<file path="config.mk">
export PLATFORM = asap7
export DESIGN_NAME = conv_operand_loader
export DESIGN_NICKNAME = d
export VERILOG_FILES = /design/src/rtl/conv_pkg.sv /design/src/rtl/conv_hold_timer.sv /design/src/rtl/conv_operand_loader.sv
export SDC_FILE = /design/constraint.sdc
export NUM_CORES = 1
export LEC_CHECK = 0
export ABC_CLOCK_PERIOD_IN_PS = 409
export BUFFER_PORTS_ARGS = -buffer_cell BUFx3_ASAP7_75t_R
export CORE_ASPECT_RATIO = 0.7
export CORE_MARGIN = 1
export CORE_UTILIZATION = 59
export CORNER = BC
export DETAILED_ROUTE_END_ITERATION = 10
export PLACE_DENSITY = 0.85
export SYNTH_ARGS = -nofsm -noshare
export SYNTH_HDL_FRONTEND = slang
export SYNTH_SLANG_ARGS = --single-unit
</file>
<file path="constraint.sdc">
# times in ps, capacitances in fF
create_clock -name clk -period 409 [get_ports clk]
set_input_delay 40.9 -clock clk [delete_from_list [all_inputs] [get_ports clk]]
set_output_delay 40.9 -clock clk [all_outputs]
set_load 1 [all_outputs]
</file>
<file path="src/rtl/conv_pkg.sv">
// Shared types and defaults for the circular-convolution datapath (loader and core).
package conv_pkg;

  localparam int unsigned CONV_SIZE_N      = 4;
  localparam int unsigned CONV_SIZE_M      = 4;
  localparam int unsigned CONV_WIDTH       = 8;
  localparam int unsigned CONV_HOLD_CYCLES = 10;

  localparam int unsigned CONV_IDX_MAX = (CONV_SIZE_N > CONV_SIZE_M) ? CONV_SIZE_N : CONV_SIZE_M;
  localparam int unsigned IDX_W        = (CONV_IDX_MAX > 1) ? $clog2(CONV_IDX_MAX) : 1;

  typedef logic signed [CONV_WIDTH-1:0] sample_t;

  typedef enum logic [1:0] {
    LOAD_A = 2'd0,
    LOAD_B = 2'd1,
    RUN    = 2'd2,
    DRAIN  = 2'd3
  } loader_state_e;

endpackage

</file>
<file path="src/rtl/conv_hold_timer.sv">
// Loadable down-counter that times the start window; done pulses on the last counted cycle.
module conv_hold_timer
  import conv_pkg::*;
#(
  parameter int unsigned HOLD_CYCLES = CONV_HOLD_CYCLES
) (
  input  logic clk,
  input  logic reset,
  input  logic load,
  input  logic count,
  output logic done
);

  localparam int unsigned HW = $clog2(HOLD_CYCLES + 1);

  logic [HW-1:0] cnt;

  // Load the window length, then count down once per enabled cycle.
  always_ff @(posedge clk) begin
    if (!reset) begin
      cnt <= '0;
    end else if (load) begin
      cnt <= HW'(HOLD_CYCLES);
    end else if (count && (cnt != '0)) begin
      cnt <= cnt - HW'(1);
    end
  end

  assign done = count && (cnt == HW'(1));

endmodule

</file>
<file path="src/rtl/conv_operand_loader.sv">
// Serial-to-array operand loader for circular_convolution: fills A then B from a
// valid/ready stream, holds start for a fixed window, and checks framing via s_last.
// Build option: define ZERO_PAD_EN to treat an early s_last as a short frame that
// is zero-padded and run, instead of a framing error.
module conv_operand_loader
  import conv_pkg::*;
#(
  parameter int unsigned SIZE_N      = CONV_SIZE_N,
  parameter int unsigned SIZE_M      = CONV_SIZE_M,
  parameter int unsigned WIDTH       = CONV_WIDTH,
  parameter int unsigned HOLD_CYCLES = CONV_HOLD_CYCLES
) (
  input  logic                         clk,
  input  logic                         reset,
  input  logic                         s_valid,
  output logic                         s_ready,
  input  logic [WIDTH-1:0]             s_data,
  input  logic                         s_last,
  output logic [SIZE_N-1:0][WIDTH-1:0] A,
  output logic [SIZE_M-1:0][WIDTH-1:0] B,
  output logic                         start,
  output logic                         busy,
  output logic                         frame_err
);

  localparam int unsigned IDX_MAX = (SIZE_N > SIZE_M) ? SIZE_N : SIZE_M;
  localparam int unsigned IW      = (IDX_MAX > 1) ? $clog2(IDX_MAX) : 1;
  localparam logic [IW-1:0] LAST_A = IW'(SIZE_N - 1);
  localparam logic [IW-1:0] LAST_B = IW'(SIZE_M - 1);

  loader_state_e                state_q, state_d;
  logic [IW-1:0]                idx_q, idx_d;
  logic [SIZE_N-1:0][WIDTH-1:0] a_d;
  logic [SIZE_M-1:0][WIDTH-1:0] b_d;
  logic                         err_d;
  logic                         beat;
  logic                         tmr_load;
  logic                         tmr_count;
  logic                         tmr_done;

  assign s_ready = reset && (state_q != RUN);
  assign beat    = s_valid && s_ready;

  conv_hold_timer #(
    .HOLD_CYCLES(HOLD_CYCLES)
  ) u_hold_timer (
    .clk  (clk),
    .reset(reset),
    .load (tmr_load),
    .count(tmr_count),
    .done (tmr_done)
  );

  // Next-state, array write and framing decisions.
  always_comb begin
    state_d   = state_q;
    idx_d     = idx_q;
    a_d       = A;
    b_d       = B;
    err_d     = 1'b0;
    tmr_load  = 1'b0;
    tmr_count = 1'b0;
    case (state_q)
      LOAD_A: begin
        if (beat) begin
          a_d[idx_q] = s_data;
          if (s_last) begin
            idx_d = '0;
`ifdef ZERO_PAD_EN
            for (int i = 0; i < int'(SIZE_N); i++) begin
              if (i > int'(idx_q)) a_d[i] = '0;
            end
            b_d      = '0;
            state_d  = RUN;
            tmr_load = 1'b1;
`else
            err_d   = 1'b1;
            state_d = LOAD_A;
`endif
          end else if (idx_q == LAST_A) begin
            state_d = LOAD_B;
            idx_d   = '0;
          end else begin
            idx_d = idx_q + IW'(1);
          end
        end
      end
      LOAD_B: begin
        if (beat) begin
          b_d[idx_q] = s_data;
          if (idx_q == LAST_B) begin
            idx_d = '0;
            if (s_last) begin
              state_d  = RUN;
              tmr_load = 1'b1;
            end else begin
              err_d   = 1'b1;
              state_d = DRAIN;
            end
          end else if (s_last) begin
            idx_d = '0;
`ifdef ZERO_PAD_EN
            for (int i = 0; i < int'(SIZE_M); i++) begin
              if (i > int'(idx_q)) b_d[i] = '0;
            end
            state_d  = RUN;
            tmr_load = 1'b1;
`else
            err_d   = 1'b1;
            state_d = LOAD_A;
`endif
          end else begin
            idx_d = idx_q + IW'(1);
          end
        end
      end
      RUN: begin
        tmr_count = 1'b1;
        if (tmr_done) begin
          state_d = LOAD_A;
          idx_d   = '0;
        end
      end
      DRAIN: begin
        if (beat && s_last) begin
          state_d = LOAD_A;
          idx_d   = '0;
        end
      end
      default: begin
        state_d = LOAD_A;
        idx_d   = '0;
      end
    endcase
  end

  // State, operand arrays and registered status outputs.
  always_ff @(posedge clk) begin
    if (!reset) begin
      state_q   <= LOAD_A;
      idx_q     <= '0;
      A         <= '0;
      B         <= '0;
      start     <= 1'b0;
      busy      <= 1'b0;
      frame_err <= 1'b0;
    end else begin
      state_q   <= state_d;
      idx_q     <= idx_d;
      A         <= a_d;
      B         <= b_d;
      start     <= (state_d == RUN);
      busy      <= !((state_d == LOAD_A) && (idx_d == '0));
      frame_err <= err_d;
    end
  end

endmodule

</file>
---- Word level (Yosys, flattened, before mapping) ----
Cells that the tools add are included.
Widths: inputs -> output; s select.
word-level totals
  output and inout port bits .............. 68
  word-level logic and storage cells ...... 78
  register bits ........................... 75
  input port bits ......................... 12
operators by class
  $lt $le $gt $ge ......................... 2
  bitwise gates (word level) .............. 1
  equality and inequality tests ........... 7
  add/subtract/negate cells ............... 2
  reduce and logical (&&, ||, !) cells .... 16
  multiplexer cells ....................... 35
operator list
  kind                 number
  $bwmux 32            2
  $mux 2               16
  $demux 8 s2          1
  $pmux 2 s4           2
  $mux 1               10
  $eq 2x2->1 const B   4
  $mux 4               2
  $mux 8               1
  $logic_and 1x1->1    7
  $logic_not 2->1      3
  $eq 4x1->1 const B   1
  $reduce_and 2->1     2
  $reduce_bool 4->1    1
  $sub 4x1->4 const B  1
  $lt 2x3->1 const B   1
  $add 2x1->2 const B  1
  $eq 2x1->1 const B   1
  $ge 2x1->1 const B   1
  $ne 2x2->1 const B   1
  $pmux 1 s2           1
  $reduce_bool 2->1    1
  $reduce_or 2->1      1
  $logic_not 1->1      1
  $not 1->1            1

---- Depth between registers and ports, before layout ----
Gate-level depths: netlist of run 1.
  depth after elaboration ................. 9
  mapped depth ............................ 7
  gate-level depth less buffers ........... 5

---- Modules after synthesis ----
Synthesis of run 1 repeated with hierarchy kept, for this count alone.
second synthesis, totals
  cells, all modules ...................... 360
  area total of the unflattened synthesis .. 47.312 µm²
modules (own cells, without submodules)
  module               cells each  area an instance (µm²)  times used  sequential area each (µm²)
  conv_operand_loader  337         44.367                  1           20.704
  conv_hold_timer      23          2.945                   1           1.166

---- Least setup slack after synthesis of run 1 ----
Ideal clock, no wire load.
  path type ............................... reg-to-reg
  from .................................... reg state_q[1]
  to ...................................... reg A[14] (netlist bit)
  stages on the path, launching flop included .. 8
  clock period less this slack ............ 180.1 ps
  arrival time ............................ 164.9 ps
  path buffers ............................ 2
  library setup time ...................... 15.2 ps
  slack ................................... 228.9 ps
  cells stage by stage .................... DFFHQNx1 AND3x4 NAND2x1 OR3x1 BUFx6f BUFx12f NAND2x1 OA211x2
between the ends
  longest elaborated chain between the ends .. 4
  elaborated cells between the ends (all ways) .. 5
  classes of those cells .................. eq/ne (1); reduce/logical (4)
ends and longest elaborated chain
  what                                 RTL line                    source
  start: declaration                   conv_operand_loader.sv:31   loader_state_e state_q, state_d;
  start signal: assignment             conv_operand_loader.sv:148  state_q <= state_d;
  $ne 2x2->1                           conv_operand_loader.sv:41   assign s_ready = reset && (state_q != RUN);
  $logic_and 1x1->1                    conv_operand_loader.sv:41
  $logic_and 1x1->1                    conv_operand_loader.sv:42   assign beat = s_valid && s_ready;
  $reduce_and 2->1 (no source line) *  --
  end signal: assignment               conv_operand_loader.sv:142  A <= '0;
  end signal: assignment               conv_operand_loader.sv:150  A <= a_d;
  end: declaration                     conv_operand_loader.sv:19   output logic [SIZE_N-1:0][WIDTH-1:0] A,
Every way passes the cells marked *; elsewhere a longest branch is shown, timed or not.
A chain may end at the register's enable or synchronous reset.

---- Worst setup path in the final report of run 1 ----
  from .................................... reg state_q[1]
  to ...................................... out s_ready
between the ends
  longest elaborated chain between the ends .. 2
ends and longest elaborated chain
  what               RTL line                   source
  $ne 2x2->1         conv_operand_loader.sv:41
  $logic_and 1x1->1  conv_operand_loader.sv:41
  end: declaration   conv_operand_loader.sv:16  output logic s_ready,
No other way between the ends.

==> run metrics, run 1 <==
status=completed; Reg clk slew, reported paths=around 18 ps; vias in the first global route=3022; crit path max-delay cell type=DFFHQNx1; crit end category=output port; M3 usage=0.163; register area share after synthesis=0.462; postcts setup bufs=0; Non-Filler Instances=486; Yosys top cell by area=DFFHQNx1; CP Cell Sequence=INVx1, NAND2x1, AND2x2, BUFx3; Top FF cell, synth=DFFHQNx1; largest net degree at the start of global routing=79; Post-Route Setup TNS=0 ps; async set or reset register ratio after synthesis=0; Fin. Hold Viols=0; Buffers on Ports=79; GRT Util Overall=0.0925; Setup CP Type=flip-flop to output port; P_leak=roughly 37 nW; Worst EP arrival=about 180 ps; # rows=27; Setup violations, final=0; wire per inst=1.85 um; CTS tree=built; vias per std cell=~6.8; GR peak layer=M2; Slew @ Worst Pin=135 ps; Core Area=approximately 78 um2; setup ws final=190 ps; most frequent cells after synthesis=INVx1, DFFHQNx1, NAND2x1; Synth top area share=0.462; # clock sinks=75; Die X=12.7 um; post-place setup slack=between 150 and 200 ps; total CTS buffers=9; Startpoint Class=flip-flop; hold-fix buffer count after cts=0; min Tclk post-route=219 ps; Final period util=0.534; YS warnings=1; n_diodes=0; Pins Over Slew Limit=0; H-tree levels=3; DP Cell Count=471; fin util=0.711; Root Buffer=BUFx4; dpl hpwl=between 600 and 700 um; routed vias=3317; final net count=440; Syn Inst Count=about 360; post-route clock skew=2.15 ps; Syn Nets=375; Initial Utilization=0.610; most frequent cell after synthesis=INVx1; Synth Area per Inst=0.130 um2; Largest stage delay, worst path=about 58 ps; count of cell types in the netlist=31; DRC viols=0; count of max-cap constraint violations=0; Worst Hold Class=input port to flip-flop; drt first pass iters=4; power per cell area=9800 nW/um2; drt initial violations=about 120; Die Y=9.49 um; die area=121 um2; M4 GRT Util=0.0437; CP max FO=5; fmax=approximately 4600 MHz; Top delay family on crit path=flip-flops; I/O Pins=80; Crit path buffers/inverters=2; Layout area overhead=16.5%; Worst slew margin=0.579; post-synthesis register bit count=75; synthesized cell area=47.3 um2; cts repair resizes=0; GP Congestion=0.551; share of layout cells above drive strength 1=0.396; Peak VDD IR=4.65 mV; M2 usage=0.219; Overflow after GRT=0; Final ANT Viol Nets=0; Routed WL=898 um; first-pass GRT wire length=roughly 1.4 mm; Synth area leaders=DFFHQNx1, OA211x2, NAND2x1; deepest clock path buffer count=2; RSZ-0062 raised after global routing=no; Worst-Skew Late Latency=about 46 ps; CP Data Required Time=368 ps
## registers in the layout (all words and copies together), names as in the netlist
signal and count:
B 32, state_q 2, busy 1, idx_q 2
u_hold_timer.cnt 4, A 32, frame_err 1, start 1
## where the power goes
part	internal, mW	leakage [nW]	switching (mW)	total, mW
clock	0.126	1.78	0.0985	0.225
combinational	0.0154	23.1	0.0176	0.0331
sequential	0.280	12.3	0.00305	0.283
## cell type report
class | instances | area [um2]
fillers | 410 | 22.4
clock buffers | 13 | 1.94
repair buffers | 79 | 6.91
well taps | 54 | 1.57
inverters | 77 | 3.37
multi-input cells | 186 | 19.4
clock inverters | 2 | 0.146
flip-flops and latches | 75 | 21.9
## stage by stage
stage / hold WS, ps / power (mW) / cell area, um2
after floorplan: 44.5 / 0.314 / 47.3
after global placement: 52.8 / 0.326 / 53.1
after detailed placement: 53.0 / 0.327 / 53.1
after CTS: 13.4 / 0.541 / 55.2
after global routing: 12.9 / 0.549 / 55.2
final: 13.9 / 0.541 / 55.2
## metal layers
layer | share of wire | up-vias | routed length, um
M1 | - | 1300 | -
M2 | 0.39 | 1717 | 349
M3 | 0.44 | 256 | 392
M4 | 0.14 | 44 | 124
M5 | 0.035 | 0 | 31
M6 | 0 | 0 | 0
M7 | 0 | - | 0
## cells in the final DEF (no fill, tap or decap), drive strengths merged, types with 2 or more instances in the layout
cell type / instances
BUF: 92
OA31: 2
AO221: 2
OR3: 12
DFFHQN: 75
NOR2: 2
NAND2: 61
OA21: 2
OA211: 57
OR4: 4
AO21: 10
NAND3: 3
INV: 79
AND2: 11
AND3: 12
## logic make-up (layout without fill, tap and decap cells)
logic type / count (synthesis) / count (layout) / synth area share
xor+xnor: 1 / 1 / 0.00339
flops: 75 / 75 / 0.462
simple gates: 107 / 107 / 0.213
compound gates: 78 / 78 / 0.193
buf+inv: 102 / 171 / 0.129
## path summary, 6_finish.rpt
check                   from  endpoint  slack [ps]  cells after the start
hold / removal     s_data[1]     B[25]          14                      2
setup / recovery  state_q[1]   s_ready         190                      4
hold reg to reg        B[26]     B[26]          54                      3
setup reg to reg  state_q[0]     A[30]         200                      4
Note: power is estimated with default switching activity, not from simulation.
==> inputs of run 2 (changes only) <==
--- a/config.mk
+++ b/config.mk
@@ -5,14 +5,14 @@
 export SDC_FILE = /design/constraint.sdc
 export NUM_CORES = 1
 export LEC_CHECK = 0
-export ABC_CLOCK_PERIOD_IN_PS = 409
+export ABC_CLOCK_PERIOD_IN_PS = 220
 export BUFFER_PORTS_ARGS = -buffer_cell BUFx3_ASAP7_75t_R
 export CORE_ASPECT_RATIO = 0.7
 export CORE_MARGIN = 1
-export CORE_UTILIZATION = 59
+export CORE_UTILIZATION = 55
 export CORNER = BC
 export DETAILED_ROUTE_END_ITERATION = 10
-export PLACE_DENSITY = 0.85
+export PLACE_DENSITY = 0.8
 export SYNTH_ARGS = -nofsm -noshare
 export SYNTH_HDL_FRONTEND = slang
 export SYNTH_SLANG_ARGS = --single-unit
==> constraint.sdc (replaced) <==
# times in ps, capacitances in fF
create_clock -name clk -period 220 [get_ports clk]
set_input_delay 22 -clock clk [delete_from_list [all_inputs] [get_ports clk]]
set_output_delay 22 -clock clk [all_outputs]
set_load 1 [all_outputs]
==> run metrics, run 2 (synthesized netlist as in run 1, its figures left out) <==
Non-Filler Instances=503; Routed WL=about 910 um; Core Area=around 83 um2; H-tree levels=3; vias in the first global route=a little over 3k; status=completed; most frequent cells in the layout=BUFx3, INVx1, DFFHQNx1; Final ANT Viol Nets=0; Startpoint Class=flip-flop; crit end category=output port; Worst slew margin=0.686; total CTS buffers=9; CP Data Required Time=between 150 and 200 ps; crit path max-delay cell type=DFFHQNx1; min Tclk post-route=200 ps; Overflow after GRT=0; Post-Route Setup TNS=0 ps; postcts setup bufs=0; M3 layer wire length in the routed design=393 um; Worst Hold Class=input port to flip-flop; # rows=28; CP max FO=5; die area=128 um2; Die X=about 13 um; cts repair resizes=0; Die Y=just under 10 um; Fin. Hold Viols=0; Largest stage delay, worst path=58 ps; n_diodes=0; DR WL M4=about 110 um; dpl hpwl=~640 um; routed vias=3338; deepest clock path buffer count=2; vias per std cell=6.64; Worst-Skew Late Latency=46 ps; Reg area=roughly 22 um2; wire per inst=1.81 um; Root Buffer=BUFx4; hold-fix buffer count after cts=8; DP Cell Count=480; Pins Over Slew Limit=0; drt initial violations=68; path depth of the worst reg2reg path=4; Setup CP Type=flip-flop to output port; GP Congestion=0.585; # clock sinks=75; final net count=455; CP Cell Sequence=INVx1, NAND2x1, AND2x2, BUFx3; Min Hold Slack=2.22 ps; RSZ-0062 raised after global routing=no; wl on M2=approximately 370 um; first-pass GRT wire length=approximately 1.5 mm; power per cell area=18500 nW/um2; GRT Util Overall=0.0899; Worst EP arrival=178 ps; drt first pass iters=3; Slew @ Worst Pin=101 ps; Reg clk slew, reported paths=17 ps; count of max-cap constraint violations=0; post-route clock skew=2.49 ps; Initial Utilization=0.568; I/O Pins=80; most common cell after layout, fill and taps aside=BUFx3; Buffers on Ports=79; Peak VDD IR=around 7.0 mV; Final period util=0.911; Fill cells=410; share of layout cells above drive strength 1=0.416; worst hold path depth=3; Regs by FF count=A x32, B x32, u_hold_timer.cnt x4; CTS tree=built; P_leak=38.8 nW; Post-DP Area=53.8 um2; final instance area=56.7 um2; DRC viols=0; Layout area overhead=19.7%; area of the multi-input gates=about 19 um2; largest net degree at the start of global routing=38; fmax=about 5000 MHz; Setup violations, final=0
run 2: cell count changes in the layout (fill, tap and decap cells not counted):
cell / delta
BUFx24: +1
INVx3: -1
BUFx2: +8
BUFx3: +7
BUFx12: -1
BUFx4f: +1
run 2: worst paths after layout:
path	from	to	slack [ps]
setup / recovery	state_q[1]	s_ready	20
hold / removal	s_last	state_q[0]	2
setup reg to reg	state_q[1]	A[20]	28
hold reg to reg	B[25]	B[25]	54
run 2: where the power goes:
group          leakage [nW]  switching, mW  internal (mW)  total [mW]
Combinational          24.4         0.0339         0.0316      0.0655
Clock                  2.05          0.183          0.273       0.456
Sequential             12.3        0.00568          0.521       0.526
run 2: metal layers:
layer / up-vias / share of wire / track usage
M7: - / 0 / 0
M6: 0 / 0 / 0
M5: 0 / 0.043 / 0.0336
M4: 46 / 0.12 / 0.0422
M3: 233 / 0.43 / 0.152
M2: 1729 / 0.40 / 0.219
M1: 1330 / - / -
run 2: worst max-delay path, delay by kind of cell, from the launching register on:
kind,cells,cell delay (ps)
buffers and inverters,2,35
flip-flops,1,58
AND/OR/NAND/NOR,2,38
run 2: cell type report:
type	instances	area share
well taps	56	0.0288
repair buffers	94	0.143
inverters	77	0.0594
clock buffers	14	0.0399
clock inverters	1	0.00129
flip-flops and latches	75	0.386
multi-input cells	186	0.342
run 2: per-stage QoR:
stage	power (mW)	util	setup slack [ps]
floorplan	0.583	-	39.9
global placement	0.608	0.645	30.2
detailed placement	0.608	0.645	26.7
CTS	1.05	0.680	19.8
global route	1.07	0.680	11.4
finish	1.05	0.680	19.7
==> inputs of run 3 (changes only) <==
--- a/config.mk
+++ b/config.mk
@@ -5,6 +5,7 @@
 export SDC_FILE = /design/constraint.sdc
 export NUM_CORES = 1
 export LEC_CHECK = 0
+export ABC_AREA = 1
 export ABC_CLOCK_PERIOD_IN_PS = 220
 export BUFFER_PORTS_ARGS = -buffer_cell BUFx3_ASAP7_75t_R
 export CORE_ASPECT_RATIO = 0.7
==> run metrics, run 3 <==
total CTS buffers=9; status=completed; GRT Util Overall=0.0843; Top delay family on crit path=simple AND/OR/NAND/NOR gates; Die X=between 10 and 15 um; die area=133 um2; vias in the first global route=3035; most common cell after layout, fill and taps aside=BUFx3; Synth Area per Inst=0.132 um2; Final period util=0.843; synthesized cell area=49.7 um2; # rows=29; Overflow after GRT=0; Clk pwr share=0.424; RSZ-0062 raised after global routing=no; share of layout cells above drive strength 1=0.433; Crit path buffers/inverters=1; routed vias=3271; Syn Nets=388; YS warnings=1; # clock sinks=75; Setup CP Type=flip-flop to flip-flop; post-route clock skew=2.50 ps; most frequent cells in the layout=BUFx3, INVx1, DFFHQNx1; CTS tree=built; Min Hold Slack=3.36 ps; fmax=5390 MHz; deepest clock path buffer count=2; post-place setup slack=35.3 ps; post-synthesis register bit count=75; Layout area overhead=17.9%; Die Y=9.95 um; async set or reset register ratio after synthesis=0; CP Cell Sequence=INVx8, NOR2x2, AND3x2, AOI21x1, NAND2x1, OAI21x1, NAND2x2; Setup violations, final=0; internal power=0.817 mW; drt initial violations=45; count of cell types in the netlist=28; Worst-Skew Late Latency=47 ps; count of max-cap constraint violations=0; first-pass GRT wire length=approximately 1.4 mm; Worst slew margin=0.759; Routed WL=881 um; Pins Over Slew Limit=0; vias per std cell=between 6 and 7; Worst Hold Class=input port to flip-flop; crit end category=flip-flop; register area share after synthesis=0.440; switching power=~0.25 mW; Slew @ Worst Pin=a little under 80 ps; final net count=approximately 470; Reg clk slew, reported paths=18 ps; n_diodes=0; Syn Inst Count=376; H-tree levels=3; GP Congestion=about 0.53; Post-DP Area=55.7 um2; Regs by FF count=A x32, B x32, u_hold_timer.cnt x4; CP Data Required Time=259 ps; min Tclk post-route=between 150 and 200 ps; dpl hpwl=664 um; Post-Route Setup TNS=0 ps; Fin. Hold Viols=0; Top FF cell, synth=DFFHQNx1; Buffers on Ports=just under 80; Synth top area share=0.440; Final ANT Viol Nets=0; setup ws final=34.6 ps; postcts setup bufs=0; wire per inst=1.69 um; drt first pass iters=4; DRC viols=0; Worst EP arrival=224 ps; Fill cells=475; Synth area leaders=DFFHQNx1, AOI21x1, OA21x2; Logic pwr share=0.078; Yosys top cell by area=DFFHQNx1; Sequential Power Share=0.498; Peak VDD IR=10.0 mV; Largest stage delay, worst path=64 ps; I/O Pins=80; most frequent cells after synthesis=INVx1, DFFHQNx1, AOI21x1; most frequent cell after synthesis=INVx1; largest net degree at the start of global routing=24; Sw Ratio=0.233; final instance area=58.6 um2; power per cell area=18200 nW/um2; CP max FO=10; Core Area=88.4 um2; crit path max-delay cell type=DFFHQNx1; Root Buffer=BUFx4; Initial Utilization=0.562; Startpoint Class=flip-flop; P_leak=slightly above 40 nW
==> run 3: cell count changes after synthesis, sizes merged, moves of 6 or more <==
cell | before | now
AOI21 | 1 | 37
OA21 | 2 | 36
OA211 | 57 | 24
NAND2 | 61 | 41
NOR2 | 2 | 14
OR3 | 12 | 0
INV | 77 | 87
AND2 | 11 | 5
==> run 3: layout make-up <==
| type | count | area [um2] | area share |
|---|---|---|---|
| repair buffers | 93 | 8.02 | 0.137 |
| flip-flops and latches | 75 | 21.9 | 0.373 |
| multi-input cells | 193 | 20.7 | 0.353 |
| well taps | 58 | 1.69 | 0.0289 |
| clock buffers | 12 | 2.03 | 0.0346 |
| clock inverters | 4 | 0.292 | 0.00498 |
| inverters | 87 | 4.02 | 0.0687 |
==> run 3: worst register-to-register path, stage by stage, from the launching register on <==
cell and delay, ps:
DFFHQNx1 64, INVx8 12, NOR2x2 13, AND3x2 36
AOI21x1 18, NAND2x1 13, OAI21x1 11, NAND2x2 9
==> run 3: kinds of logic (layout without fill, tap and decap cells) <==
logic type | Yosys count | after routing | synth area share
AO/OA/AOI/OAI | 112 | 112 | 0.246
AND/OR/NAND/NOR | 79 | 79 | 0.163
flip-flops | 75 | 75 | 0.440
buffers and inverters | 108 | 196 | 0.144
XOR/XNOR | 2 | 2 | 0.00645
==> run 3: metal layers <==
layer | track usage | vias to the layer above | wire, um
M1 | - | 1345 | -
M2 | 0.195 | 1681 | 355
M3 | 0.147 | 194 | 385
M4 | 0.0433 | 51 | 99
M5 | 0.0290 | 0 | 41
M6 | 0 | 0 | 0
M7 | 0 | - | 0
==> run 3: power by group through the flow <==
stage	sequential [mW]	clock, mW	combinational (mW)
2_1_floorplan	0.548	0	0.0568
3_3_place_gp	0.550	0	0.0803
3_5_place_dp	0.550	0	0.0806
4_1_cts	0.531	0.455	0.0840
5_1_grt	0.530	0.471	0.0874
6_report	0.531	0.452	0.0835
==> run 3: stage by stage <==
| stage | instances | power, mW | util |
|---|---|---|---|
| 2_1_floorplan | 376 | 0.605 | - |
| 3_3_place_gp | 498 | 0.630 | 0.630 |
| 3_5_place_dp | 498 | 0.631 | 0.630 |
| 4_1_cts | 522 | 1.07 | 0.663 |
| 5_1_grt | 522 | 1.09 | 0.663 |
| 6_report | 522 | 1.07 | 0.663 |
==> run 3: what timing repair did <==
action	CTS	global route
hold endpoints to repair	40	0
gates resized for setup	0	0
hold buffers	8	0
==> run 3: path summary, 6_finish.rpt <==
check / from / to / slack (ps) / cells past startpoint
setup / recovery: state_q[1] / busy / 35 / 7
hold / removal: s_last / frame_err / 3 / 3
setup reg to reg: state_q[1] / busy / 35 / 7
hold reg to reg: u_hold_timer.cnt[3] / u_hold_timer.cnt[3] / 48 / 2
